===== src/rtl/_ser2par_load_if.sv =====
// Serial-in / parallel-out bundle for _ser2par_load.
// master drives the serial side; slave (the load stage) drives the bank side.
interface _ser2par_load_if #(
    parameter int unsigned WIDTH = 8
);
    logic             bit_valid;
    logic             bit_in;
    logic             sof;
    logic             out_en;
    logic [WIDTH-1:0] out_d;
    logic             busy;
    logic             err;

    modport master (
        output bit_valid, bit_in, sof,
        input  out_en, out_d, busy, err
    );

    modport slave (
        input  bit_valid, bit_in, sof,
        output out_en, out_d, busy, err
    );
endinterface


===== src/rtl/_ser2par_load.sv =====
// Serial-to-parallel load stage: assembles an LSB-first framed bit stream and pulses out_en.
// Optional even-parity gate compiled in with `define PARITY_EN.
module _ser2par_load #(
    parameter int unsigned WIDTH = 8
) (
    input logic                  clk_i,
    input logic                  reset_i,
    _ser2par_load_if.slave       bus_io
);
    localparam int unsigned         CntW    = $clog2(WIDTH) + 1;
    localparam logic [CntW-1:0]     LastCnt = CntW'(WIDTH - 1);

`ifdef PARITY_EN
    typedef enum logic [1:0] {StIdle, StShift, StParity} state_e;
`else
    typedef enum logic [0:0] {StIdle, StShift} state_e;
`endif

    state_e            state_q, state_d;
    logic [CntW-1:0]   cnt_q, cnt_d;
    logic [WIDTH-1:0]  sr_q, sr_d;
    logic [WIDTH-1:0]  out_d_q, out_d_d;
    logic              out_en_q, out_en_d;
`ifdef PARITY_EN
    logic              par_q, par_d;
    logic              err_q, err_d;
`endif

    always_comb begin
        state_d  = state_q;
        cnt_d    = cnt_q;
        sr_d     = sr_q;
        out_d_d  = out_d_q;
        out_en_d = 1'b0;
`ifdef PARITY_EN
        par_d    = par_q;
        err_d    = 1'b0;
`endif
        if (bus_io.bit_valid) begin
            if (bus_io.sof) begin
                // sof restarts from any state; the partial frame is dropped silently
                sr_d    = WIDTH'(bus_io.bit_in);
                cnt_d   = CntW'(1);
                state_d = StShift;
`ifdef PARITY_EN
                par_d   = bus_io.bit_in;
`endif
            end else begin
                unique case (state_q)
                    StIdle: begin
                    end
                    StShift: begin
                        sr_d  = sr_q | (WIDTH'(bus_io.bit_in) << cnt_q);
                        cnt_d = cnt_q + CntW'(1);
`ifdef PARITY_EN
                        par_d = par_q ^ bus_io.bit_in;
                        if (cnt_q == LastCnt) begin
                            state_d = StParity;
                        end
`else
                        if (cnt_q == LastCnt) begin
                            out_d_d  = sr_d;
                            out_en_d = 1'b1;
                            cnt_d    = '0;
                            state_d  = StIdle;
                        end
`endif
                    end
`ifdef PARITY_EN
                    StParity: begin
                        // par_q already covers all data bits; even parity means XOR is 0
                        if (par_q ^ bus_io.bit_in) begin
                            err_d = 1'b1;
                        end else begin
                            out_d_d  = sr_q;
                            out_en_d = 1'b1;
                        end
                        cnt_d   = '0;
                        state_d = StIdle;
                    end
`endif
                    default: state_d = StIdle;
                endcase
            end
        end
    end

    always_ff @(posedge clk_i) begin
        if (reset_i) begin
            state_q  <= StIdle;
            cnt_q    <= '0;
            sr_q     <= '0;
            out_d_q  <= '0;
            out_en_q <= 1'b0;
`ifdef PARITY_EN
            par_q    <= 1'b0;
            err_q    <= 1'b0;
`endif
        end else begin
            state_q  <= state_d;
            cnt_q    <= cnt_d;
            sr_q     <= sr_d;
            out_d_q  <= out_d_d;
            out_en_q <= out_en_d;
`ifdef PARITY_EN
            par_q    <= par_d;
            err_q    <= err_d;
`endif
        end
    end

    assign bus_io.out_en = out_en_q;
    assign bus_io.out_d  = out_d_q;
    assign bus_io.busy   = (state_q != StIdle);
`ifdef PARITY_EN
    assign bus_io.err    = err_q;
`else
    assign bus_io.err    = 1'b0;
`endif
endmodule


===== src/flat_wrapper.sv =====
// flat-port wrapper written by rule: the top's interface ports become plain ports
module _ser2par_load_flat 
#(
    parameter int unsigned WIDTH = 8
)
  (clk_i, reset_i, bus_io_bit_valid, bus_io_bit_in, bus_io_sof, bus_io_out_en, bus_io_out_d, bus_io_busy, bus_io_err);
  _ser2par_load_if #(.WIDTH(WIDTH)) bus_io_i ();
  input logic clk_i;
  input logic reset_i;
  input wire logic [$bits(bus_io_i.bit_valid)-1:0] bus_io_bit_valid;
  input wire logic [$bits(bus_io_i.bit_in)-1:0] bus_io_bit_in;
  input wire logic [$bits(bus_io_i.sof)-1:0] bus_io_sof;
  output wire logic [$bits(bus_io_i.out_en)-1:0] bus_io_out_en;
  output wire logic [$bits(bus_io_i.out_d)-1:0] bus_io_out_d;
  output wire logic [$bits(bus_io_i.busy)-1:0] bus_io_busy;
  output wire logic [$bits(bus_io_i.err)-1:0] bus_io_err;
  assign bus_io_i.bit_valid = bus_io_bit_valid;
  assign bus_io_i.bit_in = bus_io_bit_in;
  assign bus_io_i.sof = bus_io_sof;
  assign bus_io_out_en = bus_io_i.out_en;
  assign bus_io_out_d = bus_io_i.out_d;
  assign bus_io_busy = bus_io_i.busy;
  assign bus_io_err = bus_io_i.err;
  _ser2par_load #(.WIDTH(WIDTH)) u_core (.clk_i(clk_i), .reset_i(reset_i), .bus_io(bus_io_i));
endmodule

===== config.mk =====
export PLATFORM = ihp-sg13g2
export DESIGN_NAME = _ser2par_load_flat
export DESIGN_NICKNAME = d
export VERILOG_FILES = /design/src/rtl/_ser2par_load_if.sv /design/src/rtl/_ser2par_load.sv /design/src/flat_wrapper.sv
export SDC_FILE = /design/constraint.sdc
export NUM_CORES = 1
export LEC_CHECK = 0
export BUFFER_PORTS_ARGS = -buffer_cell sg13g2_buf_4
export CORE_ASPECT_RATIO = 0.75
export CORE_MARGIN = 20
export CORE_UTILIZATION = 37
export CTS_CLUSTER_SIZE = 5
export DETAILED_ROUTE_END_ITERATION = 16
export GPL_TIMING_DRIVEN = 0
export MAX_ROUTING_LAYER = Metal4
export PLACE_DENSITY = 0.68
export SYNTH_ARGS = -nofsm -noshare
export SYNTH_HDL_FRONTEND = slang
export SYNTH_SLANG_ARGS = --single-unit

===== constraint.sdc =====
create_clock -name clk_i -period 1.3 [get_ports clk_i]
set_input_delay 0.195 -clock clk_i [delete_from_list [all_inputs] [get_ports clk_i]]
set_output_delay 0.195 -clock clk_i [all_outputs]
set_load 0.02 [all_outputs]

==> results of run 1 <==
[stage by stage]
step	instance area [sq um]	setup slack [ps]	util [%]
finish	2424	79.17	51.19
global route	2424	10.11	51.19
CTS	2419	74.12	51.07
detailed placement	2333	26.23	49.27
global placement	2297	21.76	48.51
floorplan	2108	202.7	-
[worst paths after layout]
check             depth (start not counted)  slack (ps)                endpoint
setup reg to reg                          6          80  u_core.bus_io.out_d[3]
hold reg to reg                           2         300          u_core.sr_q[1]
setup / recovery                          6          80  u_core.bus_io.out_d[3]
hold / removal                            3         220         u_core.cnt_q[0]
[power by group]
part | switching [mW] | internal [mW]
Sequential | 0.00599 | 0.921
Combinational | 0.0346 | 0.0169
Clock | 0.156 | 0.147
[Yosys cell counts (3+ instances only)]
cell	number	area share, %
sg13g2_or3_1	3	1.9
sg13g2_o21ai_1	5	2.3
sg13g2_nor2_1	9	3.3
sg13g2_mux2_1	8	7.4
sg13g2_dfrbpq_1	22	55
sg13g2_nor2b_1	10	4.6
sg13g2_a21oi_1	11	5.1
sg13g2_nand2_1	5	1.9
sg13g2_inv_1	14	3.9
sg13g2_buf_1	4	1.5
[cell families after synthesis]
family,Yosys count,share of synthesized area [%]
buf+inv,19,6.123
mux,8,7.421
simple gates,43,21.89
compound gates,18,8.718
flops,22,55.10
other cells,2,0.7421
[flip-flops by register name, indices dropped and copies added, names as in the netlist]
name / flops
u_core.bus_io.busy: 1
u_core.cnt_q: 4
u_core.sr_q: 8
u_core.bus_io.out_d: 8
u_core.bus_io.out_en: 1
[routing by layer]
metal   vias to the layer above  share of wire, %  GRT usage, %
Metal2                      345                52         9.221
Metal3                        6                47         6.512
Metal1                      458                 -             -
Metal4                        0              0.87             0
Metal5                        -                 0             -
[critical path: stages, from the launching register on]
cell             delay [ps]
sg13g2_dfrbpq_1         180
sg13g2_buf_4             80
sg13g2_buf_1            150
sg13g2_nand3b_1         170
sg13g2_nor3_2           160
sg13g2_buf_4            180
sg13g2_mux2_1           170
[layout by cell type, fill, tap and decap left out]
cell type        Yosys  final
sg13g2_nor3_2        1      1
sg13g2_nand4_1       1      1
sg13g2_o21ai_1       5      5
sg13g2_nor3_1        1      1
sg13g2_or3_1         3      3
sg13g2_mux2_1        8      8
sg13g2_buf_4         1     20
sg13g2_nor2_1        9      9
sg13g2_dfrbpq_1     22     22
sg13g2_tiehi         1     22
sg13g2_or4_2         2      2
sg13g2_a22oi_1       1      1
sg13g2_nand2b_1      2      2
sg13g2_or3_2         2      2
sg13g2_tielo         1      1
sg13g2_nor2b_1      10     10
sg13g2_or4_1         2      2
sg13g2_nand3_1       2      2
sg13g2_buf_1         4      8
sg13g2_nand2_1       5      5
sg13g2_a21oi_1      11     11
sg13g2_nand3b_1      2      2
sg13g2_inv_1        14     16
sg13g2_a221oi_1      1      1
sg13g2_and2_1        1      1
[timing repair]
| action | 4_1_cts | 5_1_grt |
|---|---|---|
| hold buffers | 0 | 0 |
| endpoints found under the setup margin | 4 | 7 |
| gates resized for setup | 1 | 1 |
[final cells by class]
cell class,instances,area [sq um]
Tie cell,23,166.9
Sequential cell,22,1078
Multi-Input combinational cell,69,743.9
Timing Repair Buffer,18,232.2
Inverter,14,76.20
Buffer,5,43.55
Clock buffer,5,72.58
Fill cell,283,2312
Clock inverter,2,10.89
==> run summary, run 1 <==
• highest clock rate: 0.8191 GHz
• unrepaired setup endpoints after global routing: no
• quantity of I/O buffers inserted on ports: 13
• signed area change from the synthesized netlist to the final layout: 23.93%
• Layout Cells excl Fill: 158
• tightest slew margin relative to the limit: 88.70%
• critical setup path kind: flip-flop to flip-flop
• endpoint type of the worst setup path: flip-flop
• count of nets after finishing: 163
• worst path arrival time: 1290 ps
• final hold slack: 224.1 ps
• Post-CTS Setup Inserts: 0
• Post-Syn Area: 1956 sq um
• peak ir drop on the vdd network: 0.002592 V
• ANT nets after route: 0
• average cell area after synthesis: 17.46 sq um
• R2R Path Start: u_core.cnt_q[1]
• number of storage elements in the synthesis netlist: 22
• max-fanout violation count: 0
• IO Pins: 16
• core area: 4736 sq um
• final total power: 1.281 mW
• initial standard-cell utilization of the core: 41.30%
• clock sink total: 22
• Data required, critical path: 1370 ps
• initial antenna violation count: 0
• Hold Fails Final Rpt: 0
• final global-route overflow total: 0
• H-tree lvl count: 2
• Pwr per Cell Area: 528.5 nW/um^2
• total wire length after detailed routing: 3212 um
• gate count after technology mapping: 112
• cell at the root of the clock tree: sg13g2_buf_4
• violation count after the first detailed-routing iteration: 50
• drt wl/cell: 20.33 um
• Tap Count: 0
• number of max-capacitance violations reported: 0
• aggregate negative setup slack: 0 ps
• vias per std cell: 5.120
• GRT Overall Usage: 5.369%
• clock period minus final worst setup slack: 1221 ps
• predominant post-synthesis flop cell: sg13g2_dfrbpq_1
• pin count of the biggest net entering global routing: 9
• horizontal extent of the die: 124.0 um
• Metal2 routed wirelength after detailed routing: 1671 um
• leakage power summed over all cells: 153.1 nW
• Skew-Pair Late Insertion Delay: 200 ps
• global placement routability congestion: 0.5917
• estimated wirelength of the detail-placed design: 2526 um
• worst clock skew: 11.99 ps
• number of warning messages in the yosys log: 1
• number of diodes: 0
• die area: 12760 sq um
• total Metal4 wirelength after detailed routing: 28 um
• Post-route DRC: 0
• type of origin of the critical path: flip-flop
• vias in the first global route: 900
• maximum fanout count along the critical path: 8
• buffer depth of the longest clock path: 2
• Final Max Tran Viols: 0
• floorplan row count: 15
• Slew @ Worst Pin: 283.3 ps
• fraction of the cycle the final worst path needs: 93.91%
• clock buffers created by TritonCTS: 5
• min-delay worst type: input port to flip-flop
• Metal3 wire length: 1512 um
• crit path launch: u_core.cnt_q[1]
• die height: 103.0 um
• outcome: completed
• CTS tree: done
• fraction of layout cells with a size suffix above 1: 15.82%
• clock slew at the register clock pins of the worst setup and hold paths: 50 ps
• sequential cell area fraction in the yosys report: 55.10%
• wire length of the first global-routing pass: 5486 um
• number of failing setup endpoints in the final timing report: 0
• worst hold start: bus_io_bit_valid
• instance count after placement with tap cells included: 151
• 1st-pass router iterations: 2
• Distinct cells, synth: 25
• via count of the routed design: 809
(Power assumes the default switching activity.)
==> run 2, diff against run 1 <==
--- a/config.mk
+++ b/config.mk
@@ -5,15 +5,15 @@
 export SDC_FILE = /design/constraint.sdc
 export NUM_CORES = 1
 export LEC_CHECK = 0
+export ABC_AREA = 1
 export BUFFER_PORTS_ARGS = -buffer_cell sg13g2_buf_4
-export CORE_ASPECT_RATIO = 0.75
 export CORE_MARGIN = 20
 export CORE_UTILIZATION = 37
 export CTS_CLUSTER_SIZE = 5
 export DETAILED_ROUTE_END_ITERATION = 16
 export GPL_TIMING_DRIVEN = 0
 export MAX_ROUTING_LAYER = Metal4
-export PLACE_DENSITY = 0.68
+export PLACE_DENSITY = 0.69
 export SYNTH_ARGS = -nofsm -noshare
 export SYNTH_HDL_FRONTEND = slang
 export SYNTH_SLANG_ARGS = --single-unit
==> run 2 against run 1 <==
Fmax increased by 20%. Final cell count rose by 3.2%. Clock skew decreased by 7.2 ps. Largest power group unchanged.
==> run summary, run 2 <==
• outcome: completed
• peak ir drop on the vdd network: 0.003614 V
• estimated wirelength of the detail-placed design: 2508 um
• highest clock rate: 0.9851 GHz
• ranking of synthesized cells by instance count: sg13g2_dfrbpq_1 (22), sg13g2_nor2_1 (21), sg13g2_o21ai_1 (17), sg13g2_inv_1 (9), sg13g2_nand2_1 (9)
• ANT nets after route: 0
• number of failing setup endpoints in the final timing report: 0
• clock slew at the register clock pins of the worst setup and hold paths: 40 ps
• 1st-pass router iterations: 4
• total wire length after detailed routing: 3038 um
• Clock power frac: 22.9%
• die area: 12390 sq um
• core area: 4834 sq um
• initial standard-cell utilization of the core: 38.93%
• buffer depth of the longest clock path: 2
• leakage power summed over all cells: 164.1 nW
• pin count of the biggest net entering global routing: 9
• critical setup path kind: flip-flop to flip-flop
• sequential cell area fraction in the yosys report: 57.28%
• # fillers: 304
• signed area change from the synthesized netlist to the final layout: 24.11%
• floorplan row count: 18
• Post-route DRC: 0
• average cell area after synthesis: 15.81 sq um
• vias in the first global route: 882
• cell accounting for the most synthesized area: sg13g2_dfrbpq_1
• quantity of I/O buffers inserted on ports: 14
• initial antenna violation count: 0
• Tap Count: 0
• worst reg-to-reg path cell count: 7
• Hold Fails Final Rpt: 0
• leading cell types in the layout, fill and taps excluded: sg13g2_dfrbpq_1 (22), sg13g2_tiehi (22), sg13g2_nor2_1 (21)
• wire length of the first global-routing pass: 5234 um
• fraction of the cycle the final worst path needs: 78.09%
• Worst Setup EP: u_core.bus_io.out_d[5]
• die height: 111.3 um
• drt wl/cell: 18.64 um
• max-fanout violation count: 0
• worst path arrival time: 1080 ps
• Setup Slack @ Placement: 243.1 ps
• min-delay worst type: input port to flip-flop
• Post-CTS Setup Inserts: 0
• number of max-capacitance violations reported: 0
• Pwr per Cell Area: 548.5 nW/um^2
• aggregate negative setup slack: 0 ps
• number of storage elements in the synthesis netlist: 22
• clock sink total: 22
• crit path launch: u_core.cnt_q[1]
• predominant post-synthesis flop cell: sg13g2_dfrbpq_1
• CTS tree: done
• power share of the combinational group: 4.6%
• reg2reg setup slack: 280 ps
• type of origin of the critical path: flip-flop
• Distinct cells, synth: 20
• cell at the root of the clock tree: sg13g2_buf_4
• H-tree lvl count: 2
• via count of the routed design: 871
• post-synth top area share: 57.28%
• worst clock skew: 4.755 ps
• fraction of layout cells with a size suffix above 1: 17.79%
• vias per std cell: 5.344
• count leader, synth: sg13g2_dfrbpq_1
• ranking of synthesized cells by area: sg13g2_dfrbpq_1 (57%), sg13g2_o21ai_1 (8.2%), sg13g2_nor2_1 (8.1%)
• number of warning messages in the yosys log: 1
• unrepaired setup endpoints after global routing: no
• Post-Syn Area: 1882 sq um
• R2R Path Start: u_core.cnt_q[1]
• net switching share of the total power: 14.98%
• Final Max Tran Viols: 0
• Internal Power: 1.089 mW
• endpoint type of the worst setup path: flip-flop
• gate count after technology mapping: 119
• number of hold-repair buffers added at the cts stage: 0
• violation count after the first detailed-routing iteration: 52
• maximum fanout count along the critical path: 8
• clock period minus final worst setup slack: 1015 ps
• clock buffers created by TritonCTS: 5
• horizontal extent of the die: 111.3 um
• GRT Overall Usage: 5.557%
• Data required, critical path: 1370 ps
• count of cells resized by post-cts repair: 0
• count of nets after finishing: 168
• final global-route overflow total: 0
• IO Pins: 16
• Slew @ Worst Pin: 191.5 ps
• number of diodes: 0
• tightest slew margin relative to the limit: 92.36%
• Reg-to-Reg End: u_core.bus_io.out_d[5]
• global placement routability congestion: 0.5772
• Final WS setup: 284.9 ps
• power spent charging and discharging nets: 191.9 uW
• Skew-Pair Late Insertion Delay: 190 ps
• sequential fraction of design power: 72.4%
==> run 2: changes by cell type after synthesis, moves of 3 or more <==
cell             change
sg13g2_nand2b_1      +3
sg13g2_a21oi_1       -5
sg13g2_o21ai_1      +12
sg13g2_nand2_2       +4
sg13g2_nor2b_1       -5
sg13g2_nand2_1       +4
sg13g2_buf_1         -3
sg13g2_or3_1         -3
sg13g2_inv_1         -5
sg13g2_mux2_1        -8
sg13g2_nor3_1        +3
sg13g2_nand3_1       +4
sg13g2_nor2_1       +12
==> run 2: per-stage QoR <==
| stage | area, sq um | util, % | cells | power (mW) | hold WS, ps |
|---|---|---|---|---|---|
| after floorplan | 2034 | - | 140 | 0.9750 | 247.7 |
| after global placement | 2237 | 46.28 | 154 | 0.9952 | 283.0 |
| after detailed placement | 2252 | 46.58 | 156 | 0.9976 | 292.9 |
| after CTS | 2335 | 48.31 | 163 | 1.291 | 142.8 |
| after global routing | 2335 | 48.31 | 163 | 1.328 | 146.9 |
| final | 2335 | 48.31 | 163 | 1.281 | 146.3 |
==> run 2: cell families (layout without fill, tap and decap cells) <==
group           after synthesis  after routing  synth area share [%]
compound gates               25             25                 12.44
buf+inv                      13             36                 4.340
flops                        22             22                 57.28
other cells                   2             23                0.7715
simple gates                 57             57                 25.17
==> run 2: worst max-delay path, cell delays in order, from the launching register on <==
cell             delay [ps]
sg13g2_dfrbpq_1         240
sg13g2_nand2_2          100
sg13g2_nor2_2            90
sg13g2_nand2_2           70
sg13g2_buf_1            160
sg13g2_inv_4             80
sg13g2_nand2_2           70
sg13g2_o21ai_1           90
==> run 2: how the worst min path moves through the flow <==
stage	end	cells after the start	start
after global routing	u_core.bus_io.busy	2	reset_i
after detailed placement	u_core.bus_io.out_d[7]	2	u_core.bus_io.out_d[7]
after CTS	u_core.bus_io.busy	2	reset_i
after floorplan	u_core.bus_io.busy	1	reset_i
after global placement	u_core.cnt_q[3]	2	u_core.cnt_q[3]
final	u_core.bus_io.busy	2	reset_i
==> run 2: power by group through the flow <==
stage / Combinational (mW) / Sequential [mW] / Clock (mW)
after floorplan: 0.0356 / 0.939 / 0
after global placement: 0.0562 / 0.939 / 0
after detailed placement: 0.0583 / 0.939 / 0
after CTS: 0.0584 / 0.927 / 0.305
after global routing: 0.0694 / 0.927 / 0.332
final: 0.0593 / 0.928 / 0.294
==> run 2: per-layer routing <==
layer	GRT usage (%)	wire [um]
Metal5	-	0
Metal3	5.958	1271
Metal4	0	94
Metal2	10.57	1672
==> run 2: area by class of cell <==
type	count	area, sq um	share of cell area (%)
Buffer	1	7.258	0.3108
Inverter	12	74.39	3.186
Multi-Input combinational cell	82	707.6	30.30
Clock buffer	5	72.58	3.108
Tie cell	23	166.9	7.148
Clock inverter	2	10.89	0.4662
Sequential cell	22	1078	46.15
Timing Repair Buffer	16	217.7	9.324
==> run 3, diff against run 2 <==
--- a/config.mk
+++ b/config.mk
@@ -5,15 +5,16 @@
 export SDC_FILE = /design/constraint.sdc
 export NUM_CORES = 1
 export LEC_CHECK = 0
-export ABC_AREA = 1
+export ABC_AREA = 0
 export BUFFER_PORTS_ARGS = -buffer_cell sg13g2_buf_4
+export CORE_ASPECT_RATIO = 0.75
 export CORE_MARGIN = 20
 export CORE_UTILIZATION = 37
 export CTS_CLUSTER_SIZE = 5
 export DETAILED_ROUTE_END_ITERATION = 16
 export GPL_TIMING_DRIVEN = 0
 export MAX_ROUTING_LAYER = Metal4
-export PLACE_DENSITY = 0.69
+export PLACE_DENSITY = 0.71
 export SYNTH_ARGS = -nofsm -noshare
 export SYNTH_HDL_FRONTEND = slang
 export SYNTH_SLANG_ARGS = --single-unit
==> constraint.sdc (replaced) <==
create_clock -name clk_i -period 0.8 [get_ports clk_i]
set_input_delay 0.12 -clock clk_i [delete_from_list [all_inputs] [get_ports clk_i]]
set_output_delay 0.12 -clock clk_i [all_outputs]
set_load 0.02 [all_outputs]
==> run 3 against run 2 <==
The flow now finishes with violations (negative setup slack). Via count grew 6.9%. Clock-buffer cell count grew 1. Register-to-register slack lost 480 ps. Clock power grew 72%. Wire length grew 21%. Critical endpoint is now u_core.bus_io.out_d[7]. Largest cell class unchanged.
==> run summary, run 3 (synthesis results as in run 1) <==
• initial antenna violation count: 0
• number of hold-repair buffers added at the cts stage: 0
• leading cell types in the layout, fill and taps excluded: sg13g2_tiehi (22), sg13g2_buf_1 (19), sg13g2_buf_4 (19)
• vias in the first global route: 951
• maximum fanout count along the critical path: 8
• die area: 12760 sq um
• floorplan row count: 15
• tightest slew margin relative to the limit: 89.09%
• worst path arrival time: 1070 ps
• Data required, critical path: 880 ps
• endpoint type of the worst setup path: flip-flop
• Metal2 routed wirelength after detailed routing: 1907 um
• clock period minus final worst setup slack: 996.3 ps
• buffer depth of the longest clock path: 2
• Final WS setup: -196.3 ps
• vias per std cell: 5.115
• IO Pins: 16
• pin count of the biggest net entering global routing: 9
• global placement routability congestion: 0.5889
• CTS tree: done
• Skew-Pair Late Insertion Delay: 190 ps
• core area: 4736 sq um
• type of origin of the critical path: flip-flop
• reg2reg setup slack: -200 ps
• peak ir drop on the vdd network: 0.003598 V
• fraction of the cycle the final worst path needs: 124.5%
• most frequent standard cell in the layout excluding fill and tap cells: sg13g2_tiehi
• GRT Overall Usage: 5.897%
• highest clock rate: 1.004 GHz
• failing checks: negative setup slack
• count of nets after finishing: 186
• max-fanout violation count: 0
• estimated wirelength of the detail-placed design: 2536 um
• H-tree lvl count: 2
• violation count after the first detailed-routing iteration: 38
• Final Max Tran Viols: 0
• number of diodes: 0
• min-delay worst type: input port to flip-flop
• Pwr per Cell Area: 775.6 nW/um^2
• Metal3 wire length: 1688 um
• 1st-pass router iterations: 5
• number of failing setup endpoints in the final timing report: 21
• Hold Fails Final Rpt: 0
• worst clock skew: 6.452 ps
• unrepaired setup endpoints after global routing: yes
• drt wl/cell: 20.27 um
• total Metal4 wirelength after detailed routing: 94 um
• total wire length after detailed routing: 3690 um
• top routing layer in use: Metal4
• clock buffers created by TritonCTS: 5
• final hold slack: 147.1 ps
• quantity of I/O buffers inserted on ports: 13
• die height: 103.0 um
• ANT nets after route: 0
• clock sink total: 22
• depth of the worst hold-timing path: 3
• wire length of the first global-routing pass: 5990 um
• clock slew at the register clock pins of the worst setup and hold paths: 50 ps
• final global-route overflow total: 0
• Slew @ Worst Pin: 273.6 ps
• worst reg-to-reg path cell count: 5
• horizontal extent of the die: 124.0 um
• signed area change from the synthesized netlist to the final layout: 39.33%
• Reg-to-Reg End: u_core.bus_io.out_d[7]
• initial standard-cell utilization of the core: 41.30%
• number of max-capacitance violations reported: 0
• outcome: finished, violations left
• R2R Path Start: u_core.cnt_q[2]
• Hold EP: u_core.sr_q[0]
• via count of the routed design: 931
• critical setup path kind: flip-flop to flip-flop
• Post-route DRC: 0
• cell at the root of the clock tree: sg13g2_buf_4
• fraction of layout cells with a size suffix above 1: 28.02%
• leakage power summed over all cells: 138.5 nW
• Tap Count: 0
• share of the core filled with cells: 57.55%
• # fillers: 268
• worst hold start: bus_io_bit_in
[run 3: changes by cell type in the layout (fill, tap and decap cells not counted), moves of 8 or more]
| cell | delta |
|---|---|
| sg13g2_buf_1 | +16 |
| sg13g2_buf_2 | +10 |
| sg13g2_mux2_1 | +8 |
| sg13g2_nor2_1 | -13 |
| sg13g2_o21ai_1 | -12 |
[run 3: how the worst max path moves through the flow]
stage	startpoint	to	slack (ps)	depth (start not counted)
final	u_core.cnt_q[2]	u_core.bus_io.out_d[7]	-200	5
after global routing	u_core.cnt_q[1]	u_core.bus_io.out_d[7]	-230	5
after CTS	u_core.cnt_q[2]	u_core.bus_io.out_d[7]	-180	5
after detailed placement	u_core.cnt_q[1]	u_core.bus_io.out_d[5]	-540	6
after global placement	u_core.cnt_q[0]	u_core.bus_io.out_d[0]	-410	3
after floorplan	u_core.bus_io.busy	u_core.bus_io.out_d[7]	-220	3
[run 3: per-layer routing]
| metal | vias up | GRT usage [%] |
|---|---|---|
| Metal4 | 0 | 0 |
| Metal1 | 507 | - |
| Metal5 | - | - |
| Metal2 | 398 | 10.10 |
| Metal3 | 26 | 7.174 |
[run 3: per-stage QoR]
step / instance area, sq um / setup TNS [ps] / instances / setup slack (ps) / total power, mW
after CTS: 2662 / -2183 / 179 / -176.5 / 2.133
after floorplan: 2119 / -1897 / 133 / -219.3 / 1.576
final: 2725 / -2780 / 182 / -196.3 / 2.114
after detailed placement: 2344 / -6390 / 151 / -539.2 / 1.609
after global routing: 2725 / -3468 / 182 / -225.5 / 2.199
after global placement: 2308 / -4292 / 146 / -412.6 / 1.603
[run 3: power by group]
part / internal (mW) / total [mW] / switching [mW]
clock: 0.252 / 0.505 / 0.253
combinational: 0.0370 / 0.105 / 0.0682
sequential: 1.50 / 1.50 / 0.00426
total: 1.79 / 2.11 / 0.325
[run 3: timing repair]
| action | 4_1_cts | 5_1_grt |
|---|---|---|
| gates resized for setup | 22 | 10 |
| pin swaps | 8 | 6 |
| setup buffers | 21 | 6 |
| setup endpoints to repair | 22 | 22 |
| hold endpoints to repair | 0 | 0 |
[run 3: critical path: stages (launching register included)]
cell and delay (ps):
sg13g2_dfrbpq_2 200, sg13g2_buf_8 70, sg13g2_nand3b_1 140, sg13g2_nor3_2 170, sg13g2_buf_8 140, sg13g2_mux2_1 160
[run 3: layout make-up]
class,count,area [sq um],share of cell area (%)
Multi-Input combinational cell,69,785.6,28.83
Inverter,14,76.20,2.796
Clock inverter,2,10.89,0.3995
Timing Repair Buffer,42,489.9,17.98
Tie cell,23,166.9,6.125
Buffer,4,29.03,1.065
Sequential cell,22,1087,39.88
Clock buffer,6,79.83,2.929
